==> config.mk <==
export PLATFORM = asap7
export DESIGN_NAME = decoded_micro_op_picker
export DESIGN_NICKNAME = d
export VERILOG_FILES = /design/src/rtl/decoded_micro_op_picker_pkg.sv /design/src/rtl/decoded_micro_op_picker_micro_op_pick_encoder.sv /design/src/rtl/decoded_micro_op_picker.sv
export SDC_FILE = /design/constraint.sdc
export NUM_CORES = 1
export LEC_CHECK = 0
export BUFFER_PORTS_ARGS = -buffer_cell BUFx4_ASAP7_75t_R
export CAP_MARGIN = 20
export CORE_UTILIZATION = 49
export CORNER = WC
export DETAILED_ROUTE_END_ITERATION = 8
export HOLD_SLACK_MARGIN = 2.0
export PLACE_DENSITY = 0.73
export SLEW_MARGIN = 30
export SYNTH_ARGS = -nofsm -noshare
export SYNTH_HDL_FRONTEND = slang
export SYNTH_HIERARCHICAL = 1
export SYNTH_MINIMUM_KEEP_SIZE = 0
export SYNTH_SLANG_ARGS = --single-unit
==> constraint.sdc <==
# times in ps, capacitances in fF
create_clock -name clk -period 800 [get_ports clk]
set_input_delay 80 -clock clk [delete_from_list [all_inputs] [get_ports clk]]
set_output_delay 80 -clock clk [all_outputs]
set_load 2 [all_outputs]
==> src/rtl/decoded_micro_op_picker_pkg.sv <==
// rtl/decoded_micro_op_picker_pkg.sv - micro-op types and group sizing for the decoded micro-op picker
package decoded_micro_op_picker_pkg;

   localparam int DECODE_WIDTH = 2;
   localparam int MICRO_OP_MAX_NUM = 3;
   localparam int ALL_DECODED_MICRO_OP_WIDTH = MICRO_OP_MAX_NUM * DECODE_WIDTH;
   // Top bit index of a count that can reach ALL_DECODED_MICRO_OP_WIDTH inclusive.
   localparam int ALL_DECODED_MICRO_OP_WIDTH_BIT_SIZE = $clog2(ALL_DECODED_MICRO_OP_WIDTH + 1) - 1;
   localparam int PICK_INDEX_WIDTH = $clog2(ALL_DECODED_MICRO_OP_WIDTH);

   typedef struct packed {
      logic        valid;
      logic [1:0]  mid;
      logic        split;
      logic        last;
      logic [7:0]  opcode;
      logic [15:0] pc;
   } OpInfo;

   typedef OpInfo [ALL_DECODED_MICRO_OP_WIDTH-1:0] AllDecodedMicroOpPath;
   typedef OpInfo [DECODE_WIDTH-1:0] DecodedMicroOpPath;
   typedef logic [ALL_DECODED_MICRO_OP_WIDTH_BIT_SIZE:0] AllDecodedMicroOpCount;
   typedef logic [PICK_INDEX_WIDTH-1:0] PickIndex;

endpackage

==> src/rtl/decoded_micro_op_picker_micro_op_pick_encoder.sv <==
// rtl/decoded_micro_op_picker_micro_op_pick_encoder.sv - selects the lowest DECODE_WIDTH set bits of a mask
module micro_op_pick_encoder
   import decoded_micro_op_picker_pkg::*;
(
   input  logic [ALL_DECODED_MICRO_OP_WIDTH-1:0]        mask,
   output logic [DECODE_WIDTH-1:0][PICK_INDEX_WIDTH-1:0] lane_idx,
   output logic [DECODE_WIDTH-1:0]                      lane_valid,
   output logic [ALL_DECODED_MICRO_OP_WIDTH-1:0]        cleared_mask
);

   logic [ALL_DECODED_MICRO_OP_WIDTH-1:0] rest;

   // Each lane takes the lowest bit still set, then removes it for the next lane.
   always_comb begin
      rest = mask;
      lane_idx = '0;
      lane_valid = '0;
      for (int j = 0; j < DECODE_WIDTH; j++) begin
         for (int k = ALL_DECODED_MICRO_OP_WIDTH - 1; k >= 0; k--) begin
            if (rest[k]) begin
               lane_valid[j] = 1'b1;
               lane_idx[j] = PICK_INDEX_WIDTH'(k);
            end
         end
         if (lane_valid[j]) begin
            rest[lane_idx[j]] = 1'b0;
         end
      end
      cleared_mask = rest;
   end

endmodule

==> src/rtl/decoded_micro_op_picker.sv <==
// rtl/decoded_micro_op_picker.sv - buffers one decoded group and issues it DECODE_WIDTH micro-ops per cycle
module decoded_micro_op_picker
   import decoded_micro_op_picker_pkg::*;
(
   input  logic                  clk,
   input  logic                  rst,
   input  logic                  flush,
   input  logic                  inValid,
   output logic                  inReady,
   input  AllDecodedMicroOpPath  inOps,
   output logic [DECODE_WIDTH-1:0] outValid,
   output DecodedMicroOpPath     outOps,
   input  logic                  outReady,
   output AllDecodedMicroOpCount remaining
);

   logic [ALL_DECODED_MICRO_OP_WIDTH-1:0]        live;
   logic [ALL_DECODED_MICRO_OP_WIDTH-1:0]        cleared;
   logic [ALL_DECODED_MICRO_OP_WIDTH-1:0]        in_live;
   logic [DECODE_WIDTH-1:0][PICK_INDEX_WIDTH-1:0] lane_idx;
   logic [DECODE_WIDTH-1:0]                      lane_valid;
   AllDecodedMicroOpPath                         op_buf;
   logic                                         load;
   logic                                         consume;

   micro_op_pick_encoder u_pick (
      .mask         (live),
      .lane_idx     (lane_idx),
      .lane_valid   (lane_valid),
      .cleared_mask (cleared)
   );

   always_comb begin
      in_live = '0;
      for (int k = 0; k < ALL_DECODED_MICRO_OP_WIDTH; k++) begin
         in_live[k] = inOps[k].valid;
      end
   end

   assign remaining = AllDecodedMicroOpCount'($countones(live));
   // A new group may be taken while the current one finishes on the same edge.
   assign inReady = (live == '0) ||
                    (outReady && (remaining <= AllDecodedMicroOpCount'(DECODE_WIDTH)));
   assign load = inValid && inReady && !flush && !rst;
   assign consume = outReady && lane_valid[0];

   always_ff @(posedge clk) begin
      if (rst || flush) begin
         live <= '0;
      end else if (load) begin
         live <= in_live;
      end else if (consume) begin
         live <= cleared;
      end
   end

   always_ff @(posedge clk) begin
      if (load) begin
         op_buf <= inOps;
      end
   end

   always_comb begin
      outValid = lane_valid;
      outOps = '0;
      for (int j = 0; j < DECODE_WIDTH; j++) begin
         if (lane_valid[j]) begin
            outOps[j] = op_buf[lane_idx[j]];
         end
      end
   end

endmodule

==> asap7_excerpts/config.mk <==
# Excerpt of asap7/config.mk
# A value set with ?= is a default, which the design's own settings replace.
export DONT_USE_CELLS          = *x1p*_ASAP7* *xp*_ASAP7*
export DONT_USE_CELLS          += SDF* ICG*
export PLACE_DENSITY ?= 0.60
export MIN_ROUTING_LAYER       ?= M2
export MIN_CLK_ROUTING_LAYER   ?= M4
export MAX_ROUTING_LAYER       ?= M7
==> asap7_excerpts/tech.lef <==
# Excerpt of asap7/lef/asap7_tech_1x_201209.lef
LAYER M1
  TYPE ROUTING ;
  DIRECTION VERTICAL ;
  PITCH 0.036 ;
  WIDTH 0.018 ;
END M1
LAYER M2
  TYPE ROUTING ;
  DIRECTION HORIZONTAL ;
  WIDTH 0.018 ;
  PITCH 0.045 0.036 ;
END M2
LAYER M3
  TYPE ROUTING ;
  DIRECTION VERTICAL ;
  PITCH 0.036 ;
  WIDTH 0.018 ;
END M3
LAYER M4
  TYPE ROUTING ;
  DIRECTION HORIZONTAL ;
  PITCH 0.048 ;
  WIDTH 0.024 ;
END M4
LAYER M5
  TYPE ROUTING ;
  DIRECTION VERTICAL ;
  PITCH 0.048 ;
  WIDTH 0.024 ;
END M5
LAYER M6
  TYPE ROUTING ;
  DIRECTION HORIZONTAL ;
  PITCH 0.064 ;
  WIDTH 0.032 ;
END M6
LAYER M7
  TYPE ROUTING ;
  DIRECTION VERTICAL ;
  PITCH 0.064 ;
  WIDTH 0.032 ;
  TYPE ROUTING ;
  DIRECTION VERTICAL ;
END M7
# Excerpt of asap7/lef/asap7sc7p5t_28_R_1x_220121a.lef
SITE asap7sc7p5t
  CLASS CORE ;
  SIZE 0.054 BY 0.270 ;
END asap7sc7p5t
==> asap7_excerpts/setRC.tcl <==
# Excerpt of asap7/setRC.tcl
# Resistance in kohm and capacitance in fF, per um of wire. Final timing uses extracted values instead.
set_layer_rc -layer M2 -resistance 4.62311E-02 -capacitance 1.84542E-01
set_layer_rc -layer M3 -resistance 3.63251E-02 -capacitance 1.53955E-01
set_layer_rc -layer M4 -resistance 2.03083E-02 -capacitance 1.89434E-01
set_layer_rc -layer M5 -resistance 1.93005E-02 -capacitance 1.71593E-01
set_layer_rc -layer M6 -resistance 1.18619E-02 -capacitance 1.76146E-01
set_layer_rc -layer M7 -resistance 1.25311E-02 -capacitance 1.47030E-01
set_wire_rc -signal -resistance 3.23151E-02 -capacitance 1.73323E-01
set_wire_rc -clock -resistance 5.13971E-02 -capacitance 1.44549E-01
==> asap7_excerpts/cells.lib <==
/* An excerpt, not the whole library; the values are those that the flow read. It holds, for a
   selection of cell families, the type with the most instances after synthesis of run 1. Some cells
   of the worst setup path after layout of run 1 are included. Delay tables are given for some arcs
   of that path. Where several tables fit an arc's edges, the slowest sets its delay; tables that
   set no delay on this path are left out. Further tables are examples, with their first few index
   points only. All files have the units and conditions of the first. Everything else is left out.
   */
/* asap7/lib/NLDM/asap7sc7p5t_AO_RVT_SS_nldm_211120.lib.gz */
library (asap7sc7p5t_AO_RVT_SS_nldm_211120) {
  delay_model : table_lookup;
  capacitive_load_unit (1,ff);
  leakage_power_unit : "1pW";
  time_unit : "1ps";
  voltage_unit : "1V";
  nom_temperature : 100;
  nom_voltage : 0.63;
  operating_conditions (PVT_0P63V_100C) {
    process : 1;
    temperature : 100;
    voltage : 0.63;
  }
  lu_table_template (delay_template_7x7_x1) {
    variable_1 : input_net_transition;
    variable_2 : total_output_net_capacitance;
  }
  cell (AO21x1_ASAP7_75t_R) {
    area : 0.08748;
    leakage_power () {
      value : 1595.57;
    }
    pin (Y) {
      direction : output;
      function : "(A1 * A2) + (B)";
      max_capacitance : 46.08;
    }
    pin (A1) {
      direction : input;
      capacitance : 0.514506;
    }
    pin (A2) {
      direction : input;
      capacitance : 0.528252;
    }
    pin (B) {
      direction : input;
      capacitance : 0.529141;
    }
  }
  cell (AO221x2_ASAP7_75t_R) {
    area : 0.16038;
    pin (Y) {
      direction : output;
      function : "(A1 * A2) + (B1 * B2) + (C)";
      max_capacitance : 92.16;
      timing () {
        related_pin : "C";
        timing_sense : positive_unate;
        timing_type : combinational;
        when : "(A1 * !A2 * !B1 * !B2)";
        cell_rise (delay_template_7x7_x1) {
          index_1 ("5, 10, 20, 40, 80, 160, 320");
          index_2 ("1.44, 2.88, 5.76, 11.52, 23.04, 46.08, 92.16");
          values ( \
            "29.0908, 34.6661, 44.5457, 63.3342, 100.383, 174.208, 321.639", \
            "31.0497, 36.5629, 46.5278, 65.2277, 102.321, 176.184, 323.603", \
            "34.5342, 40.0938, 49.9797, 68.7736, 105.836, 179.665, 327.107", \
            "42.058, 47.607, 57.4805, 76.2817, 113.364, 187.21, 334.659", \
            "54.292, 60.0538, 70.0328, 88.854, 125.858, 199.736, 347.203", \
            "71.3395, 77.5123, 87.7444, 106.721, 143.818, 217.573, 365", \
            "95.0569, 102.048, 112.999, 132.006, 169.017, 242.844, 390.289" \
          );
        }
      }
    }
    pin (A1) {
      direction : input;
      capacitance : 0.436488;
    }
    pin (A2) {
      direction : input;
      capacitance : 0.404571;
    }
    pin (B1) {
      direction : input;
      capacitance : 0.483565;
    }
    pin (B2) {
      direction : input;
      capacitance : 0.450588;
    }
    pin (C) {
      direction : input;
      capacitance : 0.447812;
    }
  }
}
/* asap7/lib/NLDM/asap7sc7p5t_INVBUF_RVT_SS_nldm_220122.lib.gz */
library (asap7sc7p5t_INVBUF_RVT_SS_nldm_211120) {
  lu_table_template (delay_template_7x7_x1) {
    variable_1 : input_net_transition;
    variable_2 : total_output_net_capacitance;
  }
  cell (INVx1_ASAP7_75t_R) {
    area : 0.04374;
    pin (Y) {
      direction : output;
      function : "!A";
      max_capacitance : 46.08;
      timing () {
        related_pin : "A";
        timing_sense : negative_unate;
        timing_type : combinational;
        cell_rise (delay_template_7x7_x1) {
          index_1 ("5, 10, 20, 40, 80, 160, 320");
          index_2 ("0.72, 1.44, 2.88, 5.76, 11.52, 23.04, 46.08");
          values ( \
            "9.93603, 14.6233, 23.8787, 42.3144, 79.1168, 152.711, 299.817", \
            "11.7055, 16.4251, 25.6911, 44.1006, 80.8881, 154.471, 301.598", \
            "15.21, 20.0288, 29.3156, 47.7034, 84.4857, 158.116, 305.027", \
            "20.1677, 26.8262, 36.9058, 55.3468, 92.0173, 165.379, 312.396", \
            "26.7299, 36.0015, 49.924, 70.5385, 107.323, 180.453, 327.172", \
            "35.0102, 47.861, 67.3146, 96.2208, 137.845, 211.234, 357.597", \
            "45.5214, 63.2034, 89.6068, 130.32, 188.379, 272.288, 419.513" \
          );
        }
      }
    }
    pin (A) {
      direction : input;
      capacitance : 0.578766;
    }
  }
}
/* asap7/lib/NLDM/asap7sc7p5t_OA_RVT_SS_nldm_211120.lib.gz */
library (asap7sc7p5t_OA_RVT_SS_nldm_211120) {
  cell (OA21x2_ASAP7_75t_R) {
    area : 0.10206;
    leakage_power () {
      value : 2495.68;
    }
    pin (Y) {
      direction : output;
      function : "(A1 * B) + (A2 * B)";
      max_capacitance : 92.16;
    }
    pin (A1) {
      direction : input;
      capacitance : 0.513005;
    }
    pin (A2) {
      direction : input;
      capacitance : 0.542924;
    }
    pin (B) {
      direction : input;
      capacitance : 0.531608;
    }
  }
}
/* asap7/lib/NLDM/asap7sc7p5t_SEQ_RVT_SS_nldm_220123.lib */
library (asap7sc7p5t_SEQ_RVT_SS_nldm_220123) {
  power_lut_template (passive_power_template_7x1) {
    variable_1 : input_transition_time;
  }
  cell (DFFHQNx1_ASAP7_75t_R) {
    area : 0.2916;
    leakage_power () {
      value : 3148.24;
    }
    pin (QN) {
      direction : output;
      function : "IQN";
      max_capacitance : 46.08;
    }
    pin (CLK) {
      direction : input;
      capacitance : 0.446638;
      internal_power () {
        when : "(!D * !QN)";
        fall_power (passive_power_template_7x1) {
          index_1 ("5, 10");
          values ( \
            "0.451302, 0.449199" \
          );
        }
      }
    }
    pin (D) {
      direction : input;
      capacitance : 0.524726;
    }
    ff (IQN,IQNN) {
      clocked_on : "CLK";
      next_state : "!D";
    }
  }
}
/* asap7/lib/NLDM/asap7sc7p5t_SIMPLE_RVT_SS_nldm_211120.lib.gz */
library (asap7sc7p5t_SIMPLE_RVT_SS_nldm_211120) {
  lu_table_template (delay_template_7x7_x1) {
    variable_1 : input_net_transition;
    variable_2 : total_output_net_capacitance;
  }
  cell (NAND2x1_ASAP7_75t_R) {
    area : 0.08748;
    leakage_power () {
      value : 1019.9;
    }
    pin (Y) {
      direction : output;
      function : "(!A) + (!B)";
      max_capacitance : 46.08;
      timing () {
        related_pin : "B";
        timing_sense : negative_unate;
        timing_type : combinational;
        cell_fall (delay_template_7x7_x1) {
          index_1 ("5, 10, 20, 40, 80, 160, 320");
          index_2 ("0.72, 1.44, 2.88, 5.76, 11.52, 23.04, 46.08");
          values ( \
            "9.04854, 12.295, 18.7377, 31.3295, 56.5121, 106.926, 207.685", \
            "10.6959, 13.9157, 20.2713, 32.9274, 58.1465, 108.504, 209.284", \
            "13.6523, 17.3212, 23.6727, 36.3268, 61.5266, 111.892, 212.49", \
            "17.6222, 22.6604, 30.5918, 43.5317, 68.4885, 118.522, 219.377", \
            "22.5577, 29.4689, 40.4363, 56.6554, 82.4762, 132.469, 232.882", \
            "28.3729, 38.0318, 53.0942, 75.6394, 108.877, 159.779, 261.03", \
            "34.65, 47.8183, 68.7592, 99.8869, 144.873, 213.552, 318.866" \
          );
        }
      }
    }
    pin (A) {
      direction : input;
      capacitance : 0.924899;
    }
    pin (B) {
      direction : input;
      capacitance : 0.924444;
    }
  }
}
; Word level (Yosys, flattened, before mapping)
; Cells that the tools add are included.
[classes]
addsub = 5
order_cmp = 5
mux = 38
n_bitwise = 4
n_reduce_logical = 13
[ops]
columns = cell, count
row1 = 29-bit binary-select mux with 3-bit select, 2
row2 = 29-bit 2-to-1 mux, 4
row3 = 3-bit 2-to-1 mux, 12
row4 = 6-bit 2-to-1 mux, 4
row5 = 1-bit 2-to-1 mux, 14
row6 = 6-bit AND, 2
row7 = 6-bit NOT, 2
row8 = "3-bit by 4-bit < comparator with 1-bit output, second input constant", 2
row9 = 1-bit logical AND, 7
row10 = 1-bit by 1-bit adder with 2-bit output, 3
row11 = 1-bit demux with 3-bit select, 2
row12 = "3-bit by 1-bit greater-or-equal comparator with 1-bit output, second input constant", 2
row13 = 6-bit logical NOT, 1
row14 = 2-bit by 2-bit adder with 3-bit output, 1
row15 = 3-bit by 2-bit adder with 3-bit output, 1
row16 = "3-bit by 2-bit less-or-equal comparator with 1-bit output, second input constant", 1
row17 = 1-bit logical NOT, 2
row18 = 1-bit logical OR, 2
row19 = 2-bit nonzero test, 1
[word_totals]
regBits = 180
inputBits = 179
output_inout_bits = 64
elab_cells = 102

; Longest topological paths before layout
; Gate-level depths: netlist of run 1.
[depth]
ltp_word = 28
mapped_depth = 14
mapped_depth_nobuf = 9

; Hierarchy
; Netlist of run 1, hierarchy kept.
[by_module_without_submodules]
columns = module, instances, cells_per_inst, area_per_inst_um2, seq_area_each_um2
row1 = decoded_micro_op_picker, 1, 1341, 158.805, 52.488
row2 = micro_op_pick_encoder, 1, 47, 4.330, 0.000

; Worst setup path after synthesis of run 1
; Ideal clock, no wire load.
[synth_timing]
path_type = register to output
start = register live[1]
end = output port outOps[46] (netlist name)
arrival_ps = 589.8
required_ps = 720.0
slack_ps = 130.2
stages_incl_launch_ff = 13
n_path_buf = 5
cell_sequence = DFFHQNx1 INVx1 BUFx6f OR3x1 AND3x1 AO221x1 BUFx3 BUFx3 BUFx2 OA211x2 AO21x1 OA211x2 BUFx2
[synth_rtl]
columns = element, line
row1 = "start, declared", decoded_micro_op_picker.sv:17  ; logic [ALL_DECODED_MICRO_OP_WIDTH-1:0] live;
row2 = "start signal, assigned", decoded_micro_op_picker.sv:51  ; live <= in_live;
row3 = "start signal, assigned", decoded_micro_op_picker.sv:53  ; live <= cleared;
row4 = "end, declared", decoded_micro_op_picker.sv:12  ; output DecodedMicroOpPath outOps,

; The excerpt's cells in the synthesized netlist of run 1
[synth_cells_by_type]
columns = lib_cell, count, total_area_um2
row1 = NAND2x1, 242, 21.170
row2 = AO21x1, 185, 16.184
row3 = DFFHQNx1, 180, 52.488
row4 = OA21x2, 177, 18.065
row5 = INVx1, 74, 3.237
row6 = types not in the excerpt (23), 530, 51.992
row7 = all cells, 1388, 163.136

; Slew, load and delay along the final worst setup path of run 1
; Loads are pin plus wire capacitance. Wire resistance can move a delay away from a plain table lookup.
[layout_path_start]
path_type = register to output
launch_clock_arrival_ps = 127.6
[layout_arcs]
columns = lib_cell, arc, edges, input_wire_delay_ps, in_slew_ps, load_fF, arc_delay_ps
row1 = DFFHQNx1, CLK to QN, rise to fall, 0.0, 26.7, 2.09, 90.7
row2 = INVx1, A to Y, fall to rise, 0.2, 47.7, 6.24, 61.1
row3 = AO21x1, A1 to Y, rise to rise, 0.5, 98.8, 1.84, 49.2
row4 = AND3x1, A to Y, rise to rise, 0.2, 34.8, 0.58, 39.6
row5 = AO221x2, C to Y, rise to rise, 0.0, 18.6, 1.99, 36.1
row6 = BUFx6f, A to Y, rise to rise, 0.2, 27.9, 11.91, 38.5
row7 = BUFx6f, A to Y, rise to rise, 1.1, 36.4, 14.87, 44.5
row8 = NAND2x1, B to Y, rise to fall, 2.9, 44.6, 0.50, 16.6
row9 = OA211x2, B to Y, fall to fall, 0.0, 17.6, 0.62, 53.3
row10 = AO21x1, B to Y, fall to fall, 0.0, 21.5, 2.00, 42.8
row11 = OA211x2, A2 to Y, fall to fall, 0.5, 31.2, 0.63, 52.3
row12 = BUFx4, A to Y, fall to fall, 0.1, 22.0, 2.35, 44.5
[layout_path_end]
arrival_ps = 702.8
required_ps = 720.0
slack_ps = 17.2

==> qor.txt, run 1 <==
Main synth FF type -> DFFHQNx1
global-route wire length before repair -> 6195 microns
Clock Latency Late Sink -> 128 ps
RSZ-0062 raised after global routing -> no
Period Utilization, post-route -> 97.85%
vias in the first global route -> 11783
Core Box Area -> 329.2 sq um
layout cell share with drive strength beyond 1 -> 51.53%
Rows -> 67
worst vdd ir -> 1.717 mV
GRT overflow -> 0
Total Die Area -> 409.9 sq um
drc violations -> 0
Die Ht -> 20.25 microns
Starting Density -> 49.55%
Total GRT Usage -> 11.91%
top achievable clock speed -> 1277 MHz
max-cap violation count -> 0
port bufs -> 242
clk sinks -> 180
die width -> 20.25 microns
detailed-route vias per instance -> 7.215
First DRT Iteration DRCs -> 336
Synth Register Bits -> 180
Total Routed Length -> 4146 microns
Critical R2R Launch -> live[1]$_SDFFE_PP0P_
Clock Tree Root -> BUFx4
hold path depth -> 3
async set-or-reset flop fraction in the synthesized netlist -> 0%
Hold Crit Class -> in -> reg
Syn Area/Cell -> 0.1175 sq um
Post-synth top cells -> NAND2x1, AO21x1, DFFHQNx1, OA21x2, BUFx2
P&R area growth vs syn -> 22.78%
ANT nets after route -> 0
top cells by area, synth -> DFFHQNx1, NAND2x1, OA21x2
synthesized cell area -> 163.1 sq um
Crit. End Element -> output pin
Reg2Reg Setup Slack -> 79 ps
CTS tree -> done
clock transition at the registers of the reported paths -> 29 ps
hold_sp -> inOps[66]
dominant cell type by area after synthesis -> DFFHQNx1
CTS Buf Count -> 17
Max H-tree Level -> 4
Max Slew Vio Count -> 0
worst slew pin tran -> 203.6 ps
WS Path Type -> reg -> out
Distinct cells, synth -> 28
DRT Pass-1 Iters -> 4
Slew HR -> 36.38%
pwr/cell area -> 5315 nW/um^2
Reg2Reg Depth -> 10
clock tree buffer depth -> 2
Setup crit start kind -> register
status -> completed
Ports -> 243
setup tns final -> 0 ps
hpwl dp -> 2987 microns
Post-Syn Instances -> 1388
Fin. Hold Viols -> 0
Final Skew -> 7.643 ps
Synth Warn # -> 33
GPL Wtd Cong -> 0.5756
largest net degree at the start of global routing -> 59
RR Endpoint -> op_buf[30]$_DFFE_PP_
most instantiated library cell after synthesis -> NAND2x1
diodes inserted -> 0
crit path max fanout -> 17
Pleak -> 2585 nW
clock period minus worst slack -> 782.8 ps
Worst Hold Path EP -> op_buf[66]$_DFFE_PP_
total number of vias -> 13204
Final setup viols -> 0
crit path DAT -> 703 ps
post-synth top area share -> 32.17%
Nets -> 1865
Power, Total -> 0.001065 W
routed length per instance -> 2.266 microns
Critical Path RT -> 720 ps
post-synthesis sequential area ratio -> 32.17%
[layout make-up]
type | instances | area, sq um
sequential | 180 | 52.49
clock buffer | 23 | 4.520
fill | 1741 | 128.9
tie | 2 | 0.08748
multi-input combinational | 944 | 91.30
tap | 134 | 3.907
inverter | 74 | 3.441
timing repair buffer | 464 | 43.01
clock inverter | 9 | 1.545
[cells in the final DEF (no fill, tap or decap), drive strengths merged]
master,instances
OA21,177
BUF,487
AO32,1
NAND2,242
CKINVDC,3
AOI21,3
NOR2,68
FA,3
MAJ,2
AO221,2
OR4,1
AND4,3
DFFHQN,180
AND3,6
OA211,123
TIELO,2
OAI21,58
INV,80
XOR2,1
AND2,61
OR2,4
AO21,185
OR3,3
AND5,1
[flip-flops by register name (all words and copies together) (netlist names)]
register and flops:
op_buf 174, live 6
[routing by layer]
metal	global-route usage, %	routed length [microns]
M7	0	0
M5	3.261	138
M6	0	0
M4	4.564	534
M2	31.74	1795
M3	19.36	1679
[where the power goes]
group	internal [W]	switching, W	leakage, nW
Sequential	0.000332	0.0000717	583
Combinational	0.000280	0.000197	1890
Clock	0.0000974	0.0000840	109
[worst max path at each step]
stage | start | to | slack [ps] | cells past startpoint
after floorplan | live[1]$_SDFFE_PP0P_ | outOps[46] | 130 | 12
after global placement | live[1]$_SDFFE_PP0P_ | outOps[42] | 70 | 10
after detailed placement | live[1]$_SDFFE_PP0P_ | outOps[42] | 63 | 10
after CTS | live[1]$_SDFFE_PP0P_ | outOps[42] | 6 | 10
after global routing | live[5]$_SDFFE_PP0P_ | outOps[31] | 0.4 | 11
final | live[5]$_SDFFE_PP0P_ | outOps[31] | 17 | 11
[worst max-delay path, cell delays in order, from the launching register on]
cell	delay (ps)
DFFHQNx1	91
INVx1	61
AO21x1	49
AND3x1	40
AO221x2	36
BUFx6f	39
BUFx6f	45
NAND2x1	17
OA211x2	53
AO21x1	43
OA211x2	52
BUFx4	44
[stage by stage]
stage | util, % | hold slack [ps] | std cells | cell area (sq um) | setup slack (ps)
5_1_grt | 60.84 | 11.27 | 1830 | 200.3 | 0.3803
3_5_place_dp | 54.39 | 97.20 | 1607 | 179.1 | 62.52
3_3_place_gp | 54.39 | 97.48 | 1607 | 179.1 | 69.62
2_1_floorplan | - | 95.24 | 1389 | 163.2 | 130.2
4_1_cts | 60.27 | 16.57 | 1817 | 198.4 | 6.002
6_report | 60.84 | 21.50 | 1830 | 200.3 | 17.20
[kinds of logic after synthesis]
logic type,Yosys count,share of synthesized area [%]
other,1,0.02681
DFF,180,32.17
and+or+nand+nor,389,20.92
adders and majority gates,5,0.5362
xor gates and xnor gates,1,0.09831
AOI/OAI and AO/OA,549,34.40
buffers and inverters,263,11.84
[repair_timing]
action	CTS	global route
pin swaps	0	2
cloned	0	3
gates resized for setup	15	18
hold endpoints to repair	174	0
endpoints found under the setup margin	58	60
setup buffers	4	10
hold buffers	174	0
No activity file was read; power rests on OpenSTA's default activity.
==> run 2: changes to the inputs <==
- CORE_UTILIZATION: 49 -> 36
- PLACE_DENSITY: 0.73 -> default
- SLEW_MARGIN: 30 -> 10
==> qor.txt, run 2 (synthesis results as in run 1) <==
status -> completed
Period Utilization, post-route -> 98.88% (+1.0 points)
Rows -> 78 (+16%)
Final Skew -> 7.654 ps (+0.01054 ps)
Clock Tree Root -> BUFx4
hpwl dp -> 3425 microns (+15%)
WS Path Type -> reg -> out
critical path's slowest cell -> DFFHQNx1
Hold Crit Class -> in -> reg
crit path max fanout -> 25 (+8)
Crit. End Element -> output pin
Pleak -> 2651 nW (+2.5%)
drc violations -> 0 (unchanged)
Reg2Reg Depth -> 11 (+1)
Critical R2R Launch -> live[1]$_SDFFE_PP0P_
Core Box Area -> 446.9 sq um (+36%)
DRT Pass-1 Iters -> 5 (+1)
clock period minus worst slack -> 791.1 ps (+8.261 ps)
diodes inserted -> 0 (unchanged)
hold_sp -> inOps[2]
Fin. Hold Viols -> 0 (unchanged)
routed length per instance -> 2.396 microns (+5.7%)
Reg2Reg Setup Slack -> 82 ps (+3 ps)
Max Slew Vio Count -> 0 (unchanged)
RSZ-0062 raised after global routing -> yes
RR Endpoint -> live[3]$_SDFFE_PP0P_
P&R area growth vs syn -> 26.61%
Max H-tree Level -> 4 (unchanged)
largest register by flop count -> op_buf
CTS Buf Count -> 17 (unchanged)
worst slew pin tran -> 204.2 ps (+0.6145 ps)
Non-Filler Instances -> 1934 (+5.7%)
Critical Path RT -> 720 ps (about the same)
top achievable clock speed -> 1264 MHz (-1.0%)
Die Ht -> 23.29 microns (+15%)
CTS tree -> done
WL M3 -> 1928 microns (+15%)
CP bufs+invs -> 4 (unchanged)
Top cell by count, worst path -> OA211x2
total number of vias -> 13506 (+2.3%)
Setup crit start kind -> register
most common cell after layout, fill and taps aside -> BUFx2
clk sinks -> 180 (unchanged)
Ports -> 243 (unchanged)
die width -> 23.29 microns (+15%)
Worst Hold Path EP -> op_buf[2]$_DFFE_PP_
GRT overflow -> 0 (unchanged)
hold path depth -> 3 (unchanged)
pwr/cell area -> 5232 nW/um^2 (-1.6%)
crit path DAT -> 711 ps (+8 ps)
Final setup viols -> 0 (unchanged)
Top delay family on crit path -> compound AO/OA/AOI/OAI gates
First DRT Iteration DRCs -> 259 (-23%)
Placed Instances -> 1645 (+2.4%)
Total Routed Length -> 4633 microns (+12%)
max-cap violation count -> 0 (unchanged)
most frequent cells in the layout -> BUFx2, BUFx4, NAND2x1, AO21x1, DFFHQNx1
port bufs -> 242 (unchanged)
vias in the first global route -> 11847 (+0.54%)
detailed-route vias per instance -> 6.983 (-3.2%)
clock tree buffer depth -> 2 (unchanged)
largest net degree at the start of global routing -> 69 (+17%)
Hold Slack -> 17.02 ps (-4.487 ps)
ANT nets after route -> 0 (unchanged)
Total GRT Usage -> 10.16% (-1.7 points)
global-route wire length before repair -> 6708 microns (+8.3%)
maximum cell stage delay along the critical path -> 87 ps (-4 ps)
critical path, cell by cell -> INVx2 -> OR3x1 -> AND3x1 -> AO221x2 -> BUFx6f -> BUFx10 -> OA211x2 -> AO21x1 -> OA211x2 -> BUFx4
Regs by FF count -> op_buf: 174 flops, live: 6 flops
Starting Density -> 36.50% (-13 points)
clock transition at the registers of the reported paths -> 27 ps (-2 ps)
worst vdd ir -> 2.663 mV (+55%)
WL M2 -> 2142 microns (+19%)
GPL Wtd Cong -> 0.5690 (-1.1%)
layout cell share with drive strength beyond 1 -> 53.88% (+2.3 points)
Slew HR -> 36.19% (-0.19 points)
Total Die Area -> 542.3 sq um (+32%)
max reg flops -> 174 (unchanged)
M4 wire length -> 398 microns (-25%)
Nets -> 1947 (+4.4%)
Clock Latency Late Sink -> 133 ps (+6 ps)
## run 2: where the power goes
| group | leakage [nW] | switching, W | internal, W | total (W) |
|---|---|---|---|---|
| Clock | 116 | 0.0000854 | 0.000105 | 0.000190 |
| Sequential | 583 | 0.0000712 | 0.000332 | 0.000403 |
| Combinational | 1950 | 0.000200 | 0.000285 | 0.000487 |
## run 2: area by class of cell
cell class                      count  area, sq um
Multi-Input combinational cell    944        91.36
Sequential cell                   180        52.49
Clock buffer                       22        4.768
Inverter                           74        3.455
Clock inverter                     10        1.371
Timing Repair Buffer              546        48.46
Tie cell                            2      0.08748
Fill cell                        2326        240.4
Tap cell                          156        4.549
## run 2: metrics by stage
stage / cell area [sq um] / worst slack, ps / TNS, ps / utilization [%] / total power (W)
3_3_place_gp: 181.2 / 62.19 / 0 / 40.54 / 0.0008741
6_report: 206.5 / 8.942 / 0 / 46.21 / 0.001081
4_1_cts: 201.0 / 1.578 / 0 / 44.97 / 0.001078
3_5_place_dp: 181.2 / 52.13 / 0 / 40.54 / 0.0008758
2_1_floorplan: 163.2 / 130.2 / 0 / - / 0.0007922
5_1_grt: 206.5 / -12.19 / -161.0 / 46.21 / 0.001119
## run 2: worst max-delay path by stage
stage	depth (start not counted)	to	slack, ps	start
global route	12	outOps[51]	-12	live[0]$_SDFFE_PP0P_
CTS	10	outOps[40]	2	live[2]$_SDFFE_PP0P_
detailed placement	10	outOps[38]	52	live[1]$_SDFFE_PP0P_
floorplan	12	outOps[46]	130	live[1]$_SDFFE_PP0P_
global placement	10	outOps[39]	62	live[1]$_SDFFE_PP0P_
finish	10	outOps[40]	9	live[0]$_SDFFE_PP0P_
## run 2: worst reg2reg max path, stage delays in order (launching register included)
cell and delay (ps):
DFFHQNx1 87, BUFx2 47, FAx1 102, FAx1 98, BUFx3 42, AND2x2 31
MAJx2 45, AOI21x1 30, BUFx6f 48, BUFx3 96, NAND2x1 33, OA211x2 56
## run 2: layer usage
layer  track usage (%)  vias to the layer above  part of all wire (%)
M7                   0                        -                     0
M6                   0                        0                     0
M5               2.626                        0                   3.5
M4               3.591                      164                   8.6
M3               17.12                      739                    42
M2               26.88                     7246                    46
M1                   -                     5357                     -
## run 2: what timing repair did
action,CTS,global route
pin swaps,1,2
gates resized for setup,8,9
hold buffers,174,65
endpoints found under the hold margin,180,65
endpoints found under the setup margin,58,36
setup buffers,10,8
